<file path="config.mk">
export PLATFORM = ihp-sg13g2
export DESIGN_NAME = data_mem_ctrl
export DESIGN_NICKNAME = d
export VERILOG_FILES = /design/src/rtl/data_mem_ctrl.sv
export SDC_FILE = /design/constraint.sdc
export NUM_CORES = 1
export LEC_CHECK = 0
export ABC_AREA = 1
export BUFFER_PORTS_ARGS = -buffer_cell sg13g2_buf_4
export CORE_MARGIN = 22
export CORE_UTILIZATION = 40
export DETAILED_ROUTE_END_ITERATION = 16
export PLACE_DENSITY = 0.6
export SYNTH_ARGS = -nofsm -noshare
export SYNTH_HDL_FRONTEND = slang
export SYNTH_SLANG_ARGS = --single-unit
</file>
<file path="constraint.sdc">
create_clock -name clk_i -period 1.9 [get_ports clk_i]
set_clock_uncertainty 0.2 [all_clocks]
set_input_delay 0.19 -clock clk_i [delete_from_list [all_inputs] [get_ports clk_i]]
set_output_delay 0.19 -clock clk_i [all_outputs]
set_load 0.03 [all_outputs]
</file>
<file path="src/rtl/data_mem_ctrl.sv">
// data_mem_ctrl
//   Word-organised byte-addressable data memory for the core's load/store path.
//   One request is accepted through a valid/ready channel. The block answers with a
//   one-cycle response pulse two cycles later, or three cycles later for a split access.
//   Range and alignment are checked when the request is accepted.
//
// Configuration macro
//   DM_MISALIGN_SPLIT_EN : when defined, an access that crosses a word boundary runs as
//                          two word accesses through SPLIT.
//                          When undefined, every misaligned access is rejected.
//
// Ports
//   clk_i        clock; all state changes happen on the rising edge
//   rst_i        synchronous active-high reset; memory contents are kept
//   req_valid_i  a request is present
//   req_ready_o  the block can accept a request (IDLE and not in reset)
//   req_we_i     1 = store, 0 = load
//   req_addr_i   byte address
//   req_ctrl_i   000 byte, 001 half, 010 word, 100 byte-unsigned, 101 half-unsigned
//   req_wdata_i  store data, LSB-aligned
//   resp_valid_o one-cycle response pulse
//   resp_err_o   the request was rejected (qualified by resp_valid_o)
//   rd_data_o    load result, sign- or zero-extended; 0 for stores and errors
//
// States
//   S_IDLE   | waiting for a request
//   S_ACCESS | access the first (or only) word
//   S_SPLIT  | access the following word of a boundary-crossing access
//   S_RESP   | drive the response pulse

module data_mem_ctrl #(
    parameter int DEPTH_WORDS = 32,
    parameter int ADDR_W      = 32
) (
    input  logic              clk_i,
    input  logic              rst_i,
    input  logic              req_valid_i,
    output logic              req_ready_o,
    input  logic              req_we_i,
    input  logic [ADDR_W-1:0] req_addr_i,
    input  logic [2:0]        req_ctrl_i,
    input  logic [31:0]       req_wdata_i,
    output logic              resp_valid_o,
    output logic              resp_err_o,
    output logic [31:0]       rd_data_o
);

    localparam int              IDX_W   = (DEPTH_WORDS > 1) ? $clog2(DEPTH_WORDS) : 1;
    localparam logic [ADDR_W:0] DEPTH_L = (ADDR_W+1)'(DEPTH_WORDS);

    typedef enum logic [1:0] {
        S_IDLE   = 2'd0,
        S_ACCESS = 2'd1,
        S_RESP   = 2'd2
`ifdef DM_MISALIGN_SPLIT_EN
        , S_SPLIT = 2'd3
`endif
    } state_e;

    state_e             state_q, state_d;
    logic               we_q, we_d;
    logic [2:0]         ctrl_q, ctrl_d;
    logic [1:0]         off_q, off_d;
    logic [31:0]        wdata_q, wdata_d;
    logic [IDX_W-1:0]   idx_q, idx_d;
    logic               err_q, err_d;
    logic [31:0]        rd_q, rd_d;
    logic [31:0]        mem_q [DEPTH_WORDS];

    // Load result: select bytes starting at the offset, then extend by ctrl.
    function automatic logic [31:0] load_ext(input logic [63:0] raw,
                                             input logic [1:0]  off,
                                             input logic [2:0]  ctrl);
        logic [31:0] s;
        s = 32'(raw >> {off, 3'b000});
        case (ctrl)
            3'b000:  return {{24{s[7]}}, s[7:0]};
            3'b001:  return {{16{s[15]}}, s[15:0]};
            3'b100:  return {24'b0, s[7:0]};
            3'b101:  return {16'b0, s[15:0]};
            default: return s;
        endcase
    endfunction

    // Checks made at accept time.
    logic [ADDR_W:0] widx_a;
    logic [1:0]      off_a;
    logic            bad_ctrl_a, bad_store_a, misal_a, range_bad_a, err_a;

    assign widx_a      = {3'b000, req_addr_i[ADDR_W-1:2]};
    assign off_a       = req_addr_i[1:0];
    assign bad_ctrl_a  = (req_ctrl_i == 3'b011) || (req_ctrl_i[2] && req_ctrl_i[1]);
    assign bad_store_a = req_we_i && req_ctrl_i[2];

`ifdef DM_MISALIGN_SPLIT_EN
    logic cross_a, cross_q, cross_d;
    logic [31:0] lo_q, lo_d;
    assign cross_a     = ((req_ctrl_i[1:0] == 2'b01) && (off_a == 2'd3)) ||
                         ((req_ctrl_i[1:0] == 2'b10) && (off_a != 2'd0));
    assign misal_a     = 1'b0;
    // Both words of a split are range-checked so a rejected split writes nothing.
    assign range_bad_a = (widx_a >= DEPTH_L) || (cross_a && ((widx_a + 1'b1) >= DEPTH_L));
`else
    assign misal_a     = ((req_ctrl_i[1:0] == 2'b01) && off_a[0]) ||
                         ((req_ctrl_i[1:0] == 2'b10) && (off_a != 2'd0));
    assign range_bad_a = (widx_a >= DEPTH_L);
`endif
    assign err_a = bad_ctrl_a || bad_store_a || misal_a || range_bad_a;

    // Store byte lanes and data for the first and (optionally) second word.
    logic [3:0]  size_mask;
    logic [3:0]  be0;
    logic [31:0] wr_data0;
    logic        we0;
    logic [31:0] rd_word0;

    assign size_mask = (ctrl_q[1:0] == 2'b00) ? 4'b0001 :
                       (ctrl_q[1:0] == 2'b01) ? 4'b0011 : 4'b1111;
    assign we0       = (state_q == S_ACCESS) && we_q && !err_q;
    assign rd_word0  = mem_q[idx_q];

`ifdef DM_MISALIGN_SPLIT_EN
    logic [63:0] wide;
    logic [7:0]  be8;
    logic [3:0]  be1;
    logic [31:0] wr_data1;
    logic        we1;
    logic [IDX_W-1:0] idx1;
    logic [31:0] rd_word1;

    assign wide     = {32'b0, wdata_q} << {off_q, 3'b000};
    assign be8      = {4'b0000, size_mask} << off_q;
    assign wr_data0 = wide[31:0];
    assign be0      = be8[3:0];
    assign wr_data1 = wide[63:32];
    assign be1      = be8[7:4];
    assign we1      = (state_q == S_SPLIT) && we_q;
    assign idx1     = idx_q + 1'b1;
    assign rd_word1 = mem_q[idx1];
`else
    assign wr_data0 = wdata_q << {off_q, 3'b000};
    assign be0      = size_mask << off_q;
`endif

    always_comb begin
        state_d = state_q;
        we_d    = we_q;
        ctrl_d  = ctrl_q;
        off_d   = off_q;
        wdata_d = wdata_q;
        idx_d   = idx_q;
        err_d   = err_q;
        rd_d    = rd_q;
`ifdef DM_MISALIGN_SPLIT_EN
        cross_d = cross_q;
        lo_d    = lo_q;
`endif
        case (state_q)
            S_IDLE: begin
                if (req_valid_i) begin
                    we_d    = req_we_i;
                    ctrl_d  = req_ctrl_i;
                    off_d   = off_a;
                    wdata_d = req_wdata_i;
                    idx_d   = widx_a[IDX_W-1:0];
                    err_d   = err_a;
`ifdef DM_MISALIGN_SPLIT_EN
                    cross_d = cross_a;
`endif
                    state_d = S_ACCESS;
                end
            end
            S_ACCESS: begin
                if (err_q || we_q) rd_d = 32'b0;
                else               rd_d = load_ext({32'b0, rd_word0}, off_q, ctrl_q);
                state_d = S_RESP;
`ifdef DM_MISALIGN_SPLIT_EN
                lo_d = rd_word0;
                if (!err_q && cross_q) state_d = S_SPLIT;
`endif
            end
`ifdef DM_MISALIGN_SPLIT_EN
            S_SPLIT: begin
                if (we_q) rd_d = 32'b0;
                else      rd_d = load_ext({rd_word1, lo_q}, off_q, ctrl_q);
                state_d = S_RESP;
            end
`endif
            S_RESP:  state_d = S_IDLE;
            default: state_d = S_IDLE;
        endcase
    end

    always_ff @(posedge clk_i) begin
        if (rst_i) begin
            state_q <= S_IDLE;
            we_q    <= 1'b0;
            ctrl_q  <= 3'b0;
            off_q   <= 2'b0;
            wdata_q <= 32'b0;
            idx_q   <= '0;
            err_q   <= 1'b0;
            rd_q    <= 32'b0;
`ifdef DM_MISALIGN_SPLIT_EN
            cross_q <= 1'b0;
            lo_q    <= 32'b0;
`endif
        end else begin
            state_q <= state_d;
            we_q    <= we_d;
            ctrl_q  <= ctrl_d;
            off_q   <= off_d;
            wdata_q <= wdata_d;
            idx_q   <= idx_d;
            err_q   <= err_d;
            rd_q    <= rd_d;
`ifdef DM_MISALIGN_SPLIT_EN
            cross_q <= cross_d;
            lo_q    <= lo_d;
`endif
        end
    end

    // Writes are suppressed on a reset edge, so a reset during SPLIT keeps only
    // the bytes already committed in ACCESS.
    always_ff @(posedge clk_i) begin
        if (!rst_i) begin
            for (int b = 0; b < 4; b++) begin
                if (we0 && be0[b]) mem_q[idx_q][8*b +: 8] <= wr_data0[8*b +: 8];
`ifdef DM_MISALIGN_SPLIT_EN
                if (we1 && be1[b]) mem_q[idx1][8*b +: 8] <= wr_data1[8*b +: 8];
`endif
            end
        end
    end

    assign req_ready_o  = (state_q == S_IDLE) && !rst_i;
    assign resp_valid_o = (state_q == S_RESP);
    assign resp_err_o   = resp_valid_o && err_q;
    assign rd_data_o    = resp_valid_o ? rd_q : 32'b0;

endmodule

</file>
<file path="ihp-sg13g2_excerpts/config.mk">
# Some lines of ihp-sg13g2/config.mk
# A value set with ?= is a default, which the design's own settings replace.
export DONT_USE_CELLS += \
sg13g2_lgcp_1 \
sg13g2_sighold \
sg13g2_slgcp_1 \
sg13g2_dfrbp_2
export MIN_ROUTING_LAYER    ?= Metal2
export MAX_ROUTING_LAYER    ?= Metal5
</file>
<file path="ihp-sg13g2_excerpts/tech.lef">
# Some lines of ihp-sg13g2/lef/sg13g2_tech.lef
LAYER Metal2
  TYPE ROUTING ;
  DIRECTION VERTICAL ;
  PITCH 0.48 ;
  WIDTH 0.20 ;
END Metal2
LAYER Metal3
  TYPE ROUTING ;
  DIRECTION HORIZONTAL ;
  PITCH 0.42 ;
  WIDTH 0.20 ;
END Metal3
LAYER Metal4
  TYPE ROUTING ;
  DIRECTION VERTICAL ;
  PITCH 0.48 ;
  WIDTH 0.20 ;
END Metal4
LAYER Metal5
  TYPE ROUTING ;
  DIRECTION HORIZONTAL ;
  PITCH 0.42 ;
  WIDTH 0.20 ;
END Metal5
# Some lines of ihp-sg13g2/lef/sg13g2_stdcell.lef
SITE CoreSite
  CLASS CORE ;
  SIZE 0.48 BY 3.78 ;
END CoreSite
</file>
<file path="ihp-sg13g2_excerpts/setRC.tcl">
# Some lines of ihp-sg13g2/setRC.tcl
# kohm/um and pF/um, for estimates until the routed wires are extracted.
set_layer_rc -layer Metal2 -resistance 2.53519E-03 -capacitance 1.69121E-04
set_layer_rc -layer Metal3 -resistance 1.54329E-03 -capacitance 1.82832E-04
set_layer_rc -layer Metal4 -resistance 6.31424E-04 -capacitance 1.66454E-04
set_layer_rc -layer Metal5 -resistance 6.84051E-04 -capacitance 8.57431E-05
set_wire_rc -signal -resistance 2.07259E-03 -capacitance 1.73072E-04
set_wire_rc -clock -resistance 2.48603E-03 -capacitance 1.44812E-04
</file>
<file path="ihp-sg13g2_excerpts/cells.lib">
/* Parts of the Liberty data used for synthesis and timing (excerpt, values as in the source).
   Cells: for some kinds of gate, the type with the most total area after synthesis of the first
   run. It also covers part of the worst setup path after synthesis of the first run. Delay tables
   are given for some arcs of that path, cut to the rows and columns near its slews and loads.
   Everything else is left out. */
/* ihp-sg13g2/lib/sg13g2_stdcell_typ_1p20V_25C.lib */
library (sg13g2_stdcell_typ_1p20V_25C) {
  delay_model : table_lookup;
  capacitive_load_unit (1,pf);
  leakage_power_unit : "1pW";
  time_unit : "1ns";
  voltage_unit : "1V";
  nom_temperature : 25;
  nom_voltage : 1.2;
  operating_conditions (sg13g2_stdcell_typ_1p20V_25C) {
    process : 1;
    temperature : 25;
    voltage : 1.2;
  }
  lu_table_template (TIMING_DELAY_7x7ds1) {
    variable_1 : input_net_transition;
    variable_2 : total_output_net_capacitance;
  }
  cell (sg13g2_a21oi_1) {
    area : 9.072;
    cell_leakage_power : 114.477;
    pin (Y) {
      direction : "output";
      function : "!((A1*A2)+B1)";
      timing () {
        related_pin : "A1";
        timing_sense : negative_unate;
        timing_type : combinational;
        cell_fall (TIMING_DELAY_7x7ds1) {
          index_1 ("0.0186, 0.0966");
          index_2 ("0.001, 0.0234, 0.039");
          values ( \
            "0.0394872, 0.134277, 0.198303", \
            "0.0686326, 0.176287, 0.240891" \
          );
        }
      }
    }
    pin (A1) {
      direction : "input";
      capacitance : 0.00301392;
    }
    pin (A2) {
      direction : "input";
      capacitance : 0.00304949;
    }
    pin (B1) {
      direction : "input";
      capacitance : 0.00287829;
    }
  }
  cell (sg13g2_buf_16) {
    area : 45.36;
    pin (X) {
      direction : "output";
      function : "A";
      timing () {
        related_pin : "A";
        timing_sense : positive_unate;
        timing_type : combinational;
        cell_rise (TIMING_DELAY_7x7ds1) {
          index_1 ("0.0186, 0.0966, 0.174");
          index_2 ("0.001, 0.3744");
          values ( \
            "0.0559696, 0.129942", \
            "0.09361, 0.168776", \
            "0.118026, 0.195208" \
          );
        }
      }
    }
    pin (A) {
      direction : "input";
      capacitance : 0.0170499;
    }
  }
  cell (sg13g2_buf_8) {
    area : 23.5872;
    cell_leakage_power : 692.69;
    pin (X) {
      direction : "output";
      function : "A";
    }
    pin (A) {
      direction : "input";
      capacitance : 0.00856578;
    }
  }
  cell (sg13g2_dfrbpq_1) {
    area : 48.9888;
    cell_leakage_power : 510.516;
    pin (Q) {
      direction : "output";
      function : "IQ";
      timing () {
        related_pin : "CLK";
        timing_sense : non_unate;
        timing_type : rising_edge;
        cell_rise (TIMING_DELAY_7x7ds1) {
          index_1 ("0.0186, 0.0966");
          index_2 ("0.001, 0.0234, 0.039");
          values ( \
            "0.156312, 0.221556, 0.264872", \
            "0.193883, 0.259702, 0.303134" \
          );
        }
      }
    }
    pin (CLK) {
      direction : "input";
      capacitance : 0.00276968;
    }
    pin (D) {
      direction : "input";
      capacitance : 0.00141962;
    }
    pin (RESET_B) {
      direction : "input";
      capacitance : 0.00508666;
    }
    ff (IQ,IQN) {
      clear : "RESET_B'";
      clocked_on : "CLK";
      next_state : "D";
    }
  }
  cell (sg13g2_inv_8) {
    area : 18.144;
    pin (Y) {
      direction : "output";
      function : "!(A)";
      timing () {
        related_pin : "A";
        timing_sense : negative_unate;
        timing_type : combinational;
        cell_fall (TIMING_DELAY_7x7ds1) {
          index_1 ("0.0186, 0.0966, 0.174");
          index_2 ("0.001, 0.1872");
          values ( \
            "0.0159371, 0.0723144", \
            "0.0310848, 0.117886", \
            "0.0387197, 0.151832" \
          );
        }
      }
    }
    pin (A) {
      direction : "input";
      capacitance : 0.0224507;
    }
  }
  cell (sg13g2_nand2_1) {
    area : 7.2576;
    cell_leakage_power : 81.2456;
    pin (Y) {
      direction : "output";
      function : "!(A*B)";
    }
    pin (A) {
      direction : "input";
      capacitance : 0.00288593;
    }
    pin (B) {
      direction : "input";
      capacitance : 0.00297812;
    }
  }
  cell (sg13g2_nand2_2) {
    area : 10.8864;
    pin (Y) {
      direction : "output";
      function : "!(A*B)";
      timing () {
        related_pin : "A";
        timing_sense : negative_unate;
        timing_type : combinational;
        cell_fall (TIMING_DELAY_7x7ds1) {
          index_1 ("0.0966, 0.174");
          index_2 ("0.001, 0.0468");
          values ( \
            "0.0486642, 0.169885", \
            "0.0604594, 0.205843" \
          );
        }
      }
      timing () {
        related_pin : "B";
        timing_sense : negative_unate;
        timing_type : combinational;
        cell_rise (TIMING_DELAY_7x7ds1) {
          index_1 ("0.0186, 0.0966, 0.174");
          index_2 ("0.001, 0.0468, 0.078");
          values ( \
            "0.0246127, 0.0903247, 0.133784", \
            "0.0487727, 0.133504, 0.17829", \
            "0.0611994, 0.168046, 0.21761" \
          );
        }
      }
    }
    pin (A) {
      direction : "input";
      capacitance : 0.00559162;
    }
    pin (B) {
      direction : "input";
      capacitance : 0.00571313;
    }
  }
  cell (sg13g2_o21ai_1) {
    area : 9.072;
    cell_leakage_power : 126.64;
    pin (Y) {
      direction : "output";
      function : "!((A1+A2)*B1)";
      timing () {
        related_pin : "A1";
        timing_sense : negative_unate;
        timing_type : combinational;
        cell_rise (TIMING_DELAY_7x7ds1) {
          index_1 ("0.0186, 0.0966");
          index_2 ("0.001, 0.0234");
          values ( \
            "0.0668415, 0.223627", \
            "0.0953483, 0.256032" \
          );
        }
      }
    }
    pin (A1) {
      direction : "input";
      capacitance : 0.00337155;
    }
    pin (A2) {
      direction : "input";
      capacitance : 0.0033406;
    }
    pin (B1) {
      direction : "input";
      capacitance : 0.00320963;
    }
  }
}
</file>
[Use of the excerpt's cells after synthesis of the first run]
Instances and area
  dfrbpq_1: count 1107, area 54230.6 um2
  o21ai_1: count 1388, area 12591.9 um2
  nand2_1: count 1444, area 10480.0 um2
  buf_8: count 177, area 4174.9 um2
  a21oi_1: count 411, area 3728.6 um2
  buf_16: count 27, area 1224.7 um2
  nand2_2: count 37, area 402.8 um2
  inv_8: count 1, area 18.1 um2
  types not in the excerpt (24): count 1915, area 17286.9 um2
  total: count 6507, area 104138.6 um2

[Worst setup path after synthesis of the first run, arc by arc]
OpenSTA, ideal clock, no wires.
Start of the path
  path type: reg-to-reg
  launch clock arrival: 0.0000 ns
Arcs
  dfrbpq_1: arc CLK->Q, transitions rise->rise, slew at the input 0.0000 ns, fanout 1, output load 0.0173 pF, arc delay 0.1948 ns
  buf_16: arc A->X, transitions rise->rise, slew at the input 0.0798 ns, fanout 9, output load 0.0733 pF, arc delay 0.1000 ns
  inv_8: arc A->Y, transitions rise->fall, slew at the input 0.0345 ns, fanout 1, output load 0.0168 pF, arc delay 0.0243 ns
  buf_16: arc A->X, transitions fall->fall, slew at the input 0.0156 ns, fanout 9, output load 0.0534 pF, arc delay 0.0710 ns
  buf_16: arc A->X, transitions fall->fall, slew at the input 0.0258 ns, fanout 10, output load 0.0425 pF, arc delay 0.0740 ns
  buf_16: arc A->X, transitions fall->fall, slew at the input 0.0241 ns, fanout 10, output load 0.0758 pF, arc delay 0.0791 ns
  buf_16: arc A->X, transitions fall->fall, slew at the input 0.0302 ns, fanout 7, output load 0.0840 pF, arc delay 0.0834 ns
  buf_16: arc A->X, transitions fall->fall, slew at the input 0.0318 ns, fanout 10, output load 0.0488 pF, arc delay 0.0779 ns
  buf_16: arc A->X, transitions fall->fall, slew at the input 0.0255 ns, fanout 10, output load 0.0309 pF, arc delay 0.0717 ns
  o21ai_1: arc A1->Y, transitions fall->rise, slew at the input 0.0220 ns, fanout 1, output load 0.0029 pF, arc delay 0.0815 ns
  nand3_1: arc A->Y, transitions rise->fall, slew at the input 0.0660 ns, fanout 1, output load 0.0028 pF, arc delay 0.0712 ns
  nand3_1: arc A->Y, transitions fall->rise, slew at the input 0.0567 ns, fanout 1, output load 0.0031 pF, arc delay 0.0441 ns
  nand3_1: arc B->Y, transitions rise->fall, slew at the input 0.0388 ns, fanout 2, output load 0.0083 pF, arc delay 0.1051 ns
  nand2_2: arc B->Y, transitions fall->rise, slew at the input 0.0992 ns, fanout 2, output load 0.0059 pF, arc delay 0.0583 ns
  a21oi_1: arc A1->Y, transitions rise->fall, slew at the input 0.0409 ns, fanout 1, output load 0.0033 pF, arc delay 0.0578 ns
  o21ai_1: arc A1->Y, transitions fall->rise, slew at the input 0.0528 ns, fanout 1, output load 0.0057 pF, arc delay 0.1125 ns
  nand2_2: arc A->Y, transitions rise->fall, slew at the input 0.0968 ns, fanout 1, output load 0.0059 pF, arc delay 0.0616 ns
  a21oi_2: arc A1->Y, transitions fall->rise, slew at the input 0.0442 ns, fanout 1, output load 0.0014 pF, arc delay 0.0520 ns
At the end point
  data arrival time: 1.4204 ns
  data required time: 1.5743 ns
  setup slack: 0.1539 ns

==> results of run 1 <==
area by class of cell:
cell class	instances	area (um^2)
fillers	14700	129000
clock buffers	200	9070
flip-flops and latches	1107	54200
multi-input cells	4393	37900
repair buffers	1504	18500
tie cells	1107	8030
inverters	316	1770
worst min-delay path by stage:
stage	end	slack, ns	cells after the start
after CTS	wdata_q[30]$_SDFFE_PP0P_	0.007	4
after floorplan	mem_q[2][14]$_DFFE_PP_	0.06	2
final	mem_q[18][18]$_DFFE_PP_	0.08	2
after detailed placement	mem_q[21][10]$_DFFE_PP_	0.08	2
after global placement	mem_q[27][19]$_DFFE_PP_	0.07	2
after global routing	wdata_q[2]$_SDFFE_PP0P_	0.006	4
synth_stat cells, types with 37 or more instances:
cell	count
nand2_1	1444
o21ai_1	1388
dfrbpq_1	1107
nand3_1	571
a21oi_1	411
inv_1	311
nand2b_1	276
buf_4	196
buf_8	177
buf_1	167
buf_2	123
nor2_1	99
nand2_2	37
state kept, by name, indices dropped and copies added, names as in the netlist, 2 cells and up, named ones only:
name     count
ctrl_q       3
wdata_q     32
idx_q        5
mem_q     1024
off_q        2
rd_q        32
state_q      2
power by group through the flow:
stage          Clock, W  Combinational (W)  Sequential [W]
2_1_floorplan         0            0.00304          0.0321
3_3_place_gp          0            0.00496          0.0322
3_5_place_dp          0            0.00498          0.0322
4_1_cts          0.0230            0.00531          0.0319
5_1_grt          0.0240            0.00593          0.0319
6_report         0.0229            0.00546          0.0319
worst register-to-register path: stages, from the launching register on:
cell	delay, ns
dfrbpq_2	0.19
buf_8	0.10
buf_16	0.08
buf_16	0.07
buf_16	0.07
buf_16	0.07
nand3_1	0.05
nand3_1	0.10
nand3_1	0.08
nand3_1	0.31
buf_4	0.17
nand3_1	0.05
nand3_1	0.12
nand2_2	0.06
nand2_2	0.12
buf_2	0.13
o21ai_1	0.06
nand2_2	0.07
a21oi_2	0.06
through the flow:
step           setup WS, ns  area, um^2  util (%)
2_1_floorplan         0.154      112000         -
3_3_place_gp         -0.545      117000      45.5
3_5_place_dp         -0.753      117000      45.5
4_1_cts              -0.345      129000      49.9
5_1_grt              -0.511      130000      50.2
6_report             -0.392      130000      50.2
what timing repair did:
item                                    in CTS  in global routing
setup buffers                               28                 43
hold endpoints to repair                    64                  0
gates cloned                                 0                  0
hold buffers                                67                  0
pin swaps                                   71                 60
endpoints found under the setup margin     146                560
gates resized for setup                    139                114
layer usage:
| layer | vias up | share of wire [%] | GRT usage [%] |
|---|---|---|---|
| Metal2 | 23000 | 49 | 23.6 |
| Metal4 | 20 | 4.3 | 0.586 |
| Metal3 | 1236 | 46 | 17.4 |
| Metal5 | - | 0.051 | 0 |
| Metal1 | 25500 | - | - |
kinds of logic (layout without fill, tap and decap cells):
group | after synthesis | count (layout)
AOI/OAI and AO/OA | 1886 | 1886
buffers and inverters | 1006 | 2020
other | 1 | 1107
muxes | 1 | 1
and+or+nand+nor | 2506 | 2506
DFF | 1107 | 1107
==> impl_metrics.py, run 1 <==
metrics = {
    "power_and_ir_drop": {
        "clockPowerShare_pct": 38.0,
        "combPwrFrac_pct": 9.1,
        "total_power_w": 0.0603,
        "leakagePower_nw": 8860,
        "peakVddDrop_v": 0.0158,
        "power.density_mw_per_mm2": 466,
        "switching_share_pct": 18.3,
        "p_int_w": 0.0493,
        "power_switching_w": 0.0110,
        "p_seq_share_pct": 53.0,
    },
    "sta": {
        "period_share_pct": 121,
        "rsz0062_at_grt": "true",
        "drv_fanout": 1,
        "worst-slew-pin-transition_ns": 0.455,
        "hold_ws_ns": 0.0830,
        "final-setup-viol-count": 32,
        "maxSlewHeadroom_pct": 81.9,
        "fin_ws_ns": -0.392,
        "setup-tns-final_ns": -10.85,
        "final.min_clock_period_ns": 2.29,
        "hold_violations": 0,
        "maxSlewViolCount": 0,
        "max_freq_mhz": 436,
    },
    "detailed_routing": {
        "viasPerCell": 5.78,
        "drt-pass1-iter-count": 5,
        "vias": 49800,
        "drc": 0,
        "final_antenna_net_count": 0,
        "drt_iter0_drc": 2551,
        "metal4RoutedLength_mm": 10.8,
        "wl_metal2_mm": 123,
        "wl_per_cell_um": 29.0,
        "wl_metal3_mm": 116,
        "drt-total-wl_mm": 250,
    },
    "die": {
        "dieHeight_um": 554,
        "core_mm2": 0.258,
        "rows": 134,
        "n_tap_cell": 0,
        "die_w_um": 554,
        "io_pins": 106,
        "die-area_mm2": 0.307,
        "start_util_pct": 40.3,
    },
    "critical_path": {
        "required_ns": 2.01,
        "cp_num_buf_inv": 7,
        "timing.rr.end": "rd_q[11]$_SDFFE_PP0P_",
        "end_kind": "register",
        "reg2regPathDepth": 18,
        "r2r_setup_slack_ns": -0.39,
        "crit_family": "simple AND/OR/NAND/NOR gates",
        "crit_end": "rd_q[11]$_SDFFE_PP0P_",
        "cp.arrival_ns": 2.40,
        "slowest_stage": "nand3_1",
        "cp_max_fo": 6,
        "slowest_delay_ns": 0.31,
        "worst_path_most_repeated_cell": "nand3_1",
        "start_kind": "register",
        "critPathKind": "register to register",
        "crit_chain": "buf_8 -> buf_16 -> buf_16 -> buf_16 -> buf_16 -> nand3_1 -> nand3_1 -> nand3_1 -> nand3_1 -> buf_4 -> nand3_1 -> nand3_1 -> nand2_2 -> nand2_2 -> buf_2 -> o21ai_1 -> nand2_2 -> a21oi_2",
        "path_depth": 18,
    },
    "logic_synthesis": {
        "yosys.area_share.simple_pct": 19.3,
        "netlist_top_cells_area": "dfrbpq_1, o21ai_1, nand2_1",
        "synth_xor_area_share_pct": 0,
        "synth_cells": 6507,
        "synth_compound_area_share_pct": 16.8,
        "ys_seq_area_share_pct": 52.1,
        "synthMuxAreaShare_pct": 0.0174,
        "synth_area_mm2": 0.104,
        "ys_types": 32,
        "synthFlopType": "dfrbpq_1",
        "yosysTopAreaCell": "dfrbpq_1",
        "synth_comb_area_leader": "simple AND/OR/NAND/NOR gates",
        "yosysWarnings": 1,
        "syn_avg_cell_area_um2": 16.0,
        "netlist.area_leader.share_pct": 52.1,
        "synth.ff_latch_count": 1107,
    },
    "global_route": {
        "grt_start_max_net_pins": 17,
        "grt_pass1_wl_mm": 365,
        "grt.overflow.total": 0,
        "antenna_found_initial": 0,
        "track_usage_pct": 10.3,
        "grt_pass1_vias": 49400,
    },
    "cts": {
        "path_clk_slew_ns": 0.03,
        "cts_root_buf": "buf_16",
        "htree_levels": 5,
        "cts_sinks": 1107,
        "cts_buffers": 188,
        "clkLatencyLatePin_ns": 0.44,
        "cts_tree": "done",
        "cts_buffer_depth": 4,
    },
    "cells_and_area": {
        "area_delta_synth_final_pct": 24.4,
        "finalNetCount": 8688,
        "drive_above_1_share_pct": 13.3,
        "diodes": 0,
        "final_cell_mix": "nand2_1, o21ai_1, tiehi",
        "final_cells": 8627,
    },
    "min_path": {
        "hold_path_class": "register to register",
        "holdCritStartpoint": "mem_q[18][18]$_DFFE_PP_",
    },
    "placement": {
        "placed_cells": 8300,
        "dp_hpwl_mm": 192,
        "place.gp.congestion": 0.509,
        "portBuffers": 105,
    },
    "run_status": {
        "outcome": "complete, but fails checks",
        "violations": "fanout limit, setup timing",
    },
    "flow_run": {
        "maxCapViolations": 0,
    },
}
(Power assumes the default switching activity.)
==> inputs of run 2 (changes only) <==
--- a/config.mk
+++ b/config.mk
@@ -7,4 +7,5 @@
 export LEC_CHECK = 0
-export ABC_AREA = 1
+export ABC_AREA = 0
 export BUFFER_PORTS_ARGS = -buffer_cell sg13g2_buf_4
+export CAP_MARGIN = 40
 export CORE_MARGIN = 22
==> constraint.sdc (replaced) <==
create_clock -name clk_i -period 1.9 [get_ports clk_i]
set_clock_uncertainty 0.2 [all_clocks]
set_input_delay 0.38 -clock clk_i [delete_from_list [all_inputs] [get_ports clk_i]]
set_output_delay 0.38 -clock clk_i [all_outputs]
set_load 0.03 [all_outputs]
==> impl_metrics.py, run 2 <==
metrics = {
    "logic_synthesis": {
        "netlist.area_leader.share_pct": 56.2,
        "synth_comb_area_leader": "multiplexers",
        "synthTopCellsByCount": "dfrbpq_1, nand2_1, o21ai_1, mux2_1, nor2_1",
        "synth.most_common_cell": "dfrbpq_1",
        "synth_area_mm2": 0.0966,
        "synth_compound_area_share_pct": 9.19,
        "ys_seq_area_share_pct": 56.2,
        "synth_cells": 4539,
        "synth_xor_area_share_pct": 0,
        "synthFlopType": "dfrbpq_1",
        "synth.ff_latch_count": 1107,
        "yosysTopAreaCell": "dfrbpq_1",
        "netlist_top_cells_area": "dfrbpq_1, mux4_1, mux2_1",
        "ys_types": 35,
        "synthMuxAreaShare_pct": 17.3,
        "yosys.area_share.simple_pct": 10.5,
        "yosysWarnings": 1,
        "syn_avg_cell_area_um2": 21.3,
    },
    "power_and_ir_drop": {
        "p_seq_share_pct": 54.9,
        "total_power_w": 0.0579,
        "switching_share_pct": 15.9,
        "p_int_w": 0.0487,
        "peakVddDrop_v": 0.0233,
        "power.density_mw_per_mm2": 471,
        "leakagePower_nw": 8210,
        "clockPowerShare_pct": 39.3,
        "combPwrFrac_pct": 5.7,
        "power_switching_w": 0.00923,
    },
    "detailed_routing": {
        "final_antenna_net_count": 0,
        "wl_per_cell_um": 33.2,
        "drt_iter0_drc": 2183,
        "drt-pass1-iter-count": 5,
        "viasPerCell": 5.96,
        "vias": 38600,
        "wl_metal2_mm": 111,
        "drt-total-wl_mm": 215,
        "metal4RoutedLength_mm": 7.29,
        "wl_metal3_mm": 95.9,
        "drc": 0,
    },
    "die": {
        "rows": 129,
        "start_util_pct": 40.3,
        "core_mm2": 0.239,
        "die_w_um": 535,
        "die-area_mm2": 0.287,
        "n_tap_cell": 0,
        "dieHeight_um": 535,
        "io_pins": 106,
    },
    "cells_and_area": {
        "top_register": "mem_q",
        "num-fill-cells": 12800,
        "multi_input_area_mm2": 0.0360,
        "layout_commonest_cell": "tiehi",
        "diodes": 0,
        "finalNetCount": 6541,
        "final_cell_area_mm2": 0.123,
        "seqCellArea_mm2": 0.0542,
        "drive_above_1_share_pct": 15.2,
        "largest_reg_flops": 1024,
        "final_cell_mix": "tiehi, dfrbpq_1, nand2_1",
        "reg.largest.list": "mem_q (1024), rd_q (32), wdata_q (32)",
        "area_delta_synth_final_pct": 27.2,
    },
    "global_route": {
        "antenna_found_initial": 0,
        "grt_start_max_net_pins": 17,
        "grt_pass1_wl_mm": 313,
        "grt_pass1_vias": 40000,
        "grt.overflow.total": 0,
        "track_usage_pct": 9.51,
    },
    "sta": {
        "worst-slew-pin-transition_ns": 0.485,
        "max_freq_mhz": 448,
        "maxSlewViolCount": 0,
        "fin_ws_ns": -0.332,
        "hold_violations": 0,
        "rsz0062_at_grt": "true",
        "drv_fanout": 1,
        "period_share_pct": 117,
        "final.min_clock_period_ns": 2.23,
        "maxSlewHeadroom_pct": 80.7,
        "final-setup-viol-count": 32,
        "setup-tns-final_ns": -7.79,
    },
    "critical_path": {
        "start_kind": "register",
        "cp_num_buf_inv": 5,
        "crit_chain": "buf_16 -> buf_4 -> nand2_1 -> nand4_1 -> nand4_1 -> a221oi_1 -> buf_2 -> a22oi_1 -> nand2_2 -> nand3b_1 -> buf_2 -> buf_1 -> a221oi_1",
        "end_kind": "register",
        "crit_family": "buffers and inverters",
        "slowest_stage": "a221oi_1",
        "cp.arrival_ns": 2.33,
        "required_ns": 1.99,
        "slowest_delay_ns": 0.33,
        "cp_max_fo": 7,
        "critPathKind": "register to register",
    },
    "placement": {
        "place.gp.congestion": 0.503,
        "dp_hpwl_mm": 168,
        "placed_area_mm2": 0.111,
        "portBuffers": 105,
    },
    "cts": {
        "path_clk_slew_ns": 0.03,
        "htree_levels": 5,
        "cts_sinks": 1107,
        "clkLatencyLatePin_ns": 0.43,
        "cts_buffers": 188,
        "cts_root_buf": "buf_16",
        "cts_tree": "done",
        "cts_buffer_depth": 4,
    },
    "run_status": {
        "violations": "fanout limit, setup timing",
        "outcome": "complete, but fails checks",
    },
    "flow_run": {
        "maxCapViolations": 0,
    },
    "min_path": {
        "hold_path_class": "register to register",
        "holdCritStartpoint": "mem_q[16][5]$_DFFE_PP_",
    },
}
run 2: layout make-up:
class                   count  share of cell area (%)
clock buffers             200                    7.38
inverters                  17                  0.0857
flip-flops and latches   1107                    44.1
multi-input cells        2886                    29.3
repair buffers           1163                    12.5
tie cells                1107                    6.54
run 2: timing repair:
| item | in CTS | in global routing |
|---|---|---|
| hold endpoints to repair | 51 | 0 |
| setup buffers | 16 | 32 |
| hold buffers | 52 | 0 |
| setup endpoints to repair | 75 | 573 |
| resized for setup | 106 | 174 |
| pin swaps | 28 | 25 |
| gates cloned | 0 | 0 |
run 2: logic make-up (layout without fill, tap and decap cells):
| family | after synthesis | after routing |
|---|---|---|
| buffers and inverters | 545 | 1380 |
| DFF | 1107 | 1107 |
| and+or+nand+nor | 1311 | 1311 |
| other | 1 | 1107 |
| muxes | 619 | 619 |
| AOI/OAI and AO/OA | 956 | 956 |
run 2: path summary, 6_finish.rpt:
kind	cells after the start	slack [ns]	end
hold / removal	2	0.08	mem_q[16][5]$_DFFE_PP_
setup reg to reg	13	-0.33	rd_q[10]$_SDFFE_PP0P_
hold reg to reg	2	0.08	mem_q[16][5]$_DFFE_PP_
setup / recovery	13	-0.33	rd_q[10]$_SDFFE_PP0P_
run 2: worst reg2reg max path, stage by stage (launching register included):
cell	delay [ns]
dfrbpq_2	0.24
buf_16	0.11
buf_4	0.12
nand2_1	0.11
nand4_1	0.08
nand4_1	0.17
a221oi_1	0.33
buf_2	0.17
a22oi_1	0.09
nand2_2	0.06
nand3b_1	0.12
buf_2	0.13
buf_1	0.07
a221oi_1	0.11
run 2: power by group through the flow:
stage | combinational [W] | clock (W) | sequential [W]
after global placement | 0.00312 | 0 | 0.0321
after CTS | 0.00325 | 0.0229 | 0.0318
final | 0.00333 | 0.0228 | 0.0318
after global routing | 0.00356 | 0.0237 | 0.0318
after detailed placement | 0.00313 | 0 | 0.0321
after floorplan | 0.00204 | 0 | 0.0320
run 2: layer usage:
layer,part of all wire [%],vias up,GRT usage (%)
Metal1,-,19700,-
Metal4,3.4,24,0.402
Metal3,45,856,15.7
Metal5,0.20,-,0.0504
Metal2,52,18000,22.6
run 2: per-stage QoR:
step,util [%],setup WS [ns],hold WS (ns),instances
after floorplan,-,0.122,0.0622,5645
after global placement,46.4,-0.458,0.0710,6189
after detailed placement,46.4,-0.470,0.0756,6189
after global routing,51.3,-0.364,0.0429,6480
after CTS,50.8,-0.272,0.0260,6454
final,51.3,-0.332,0.0787,6480
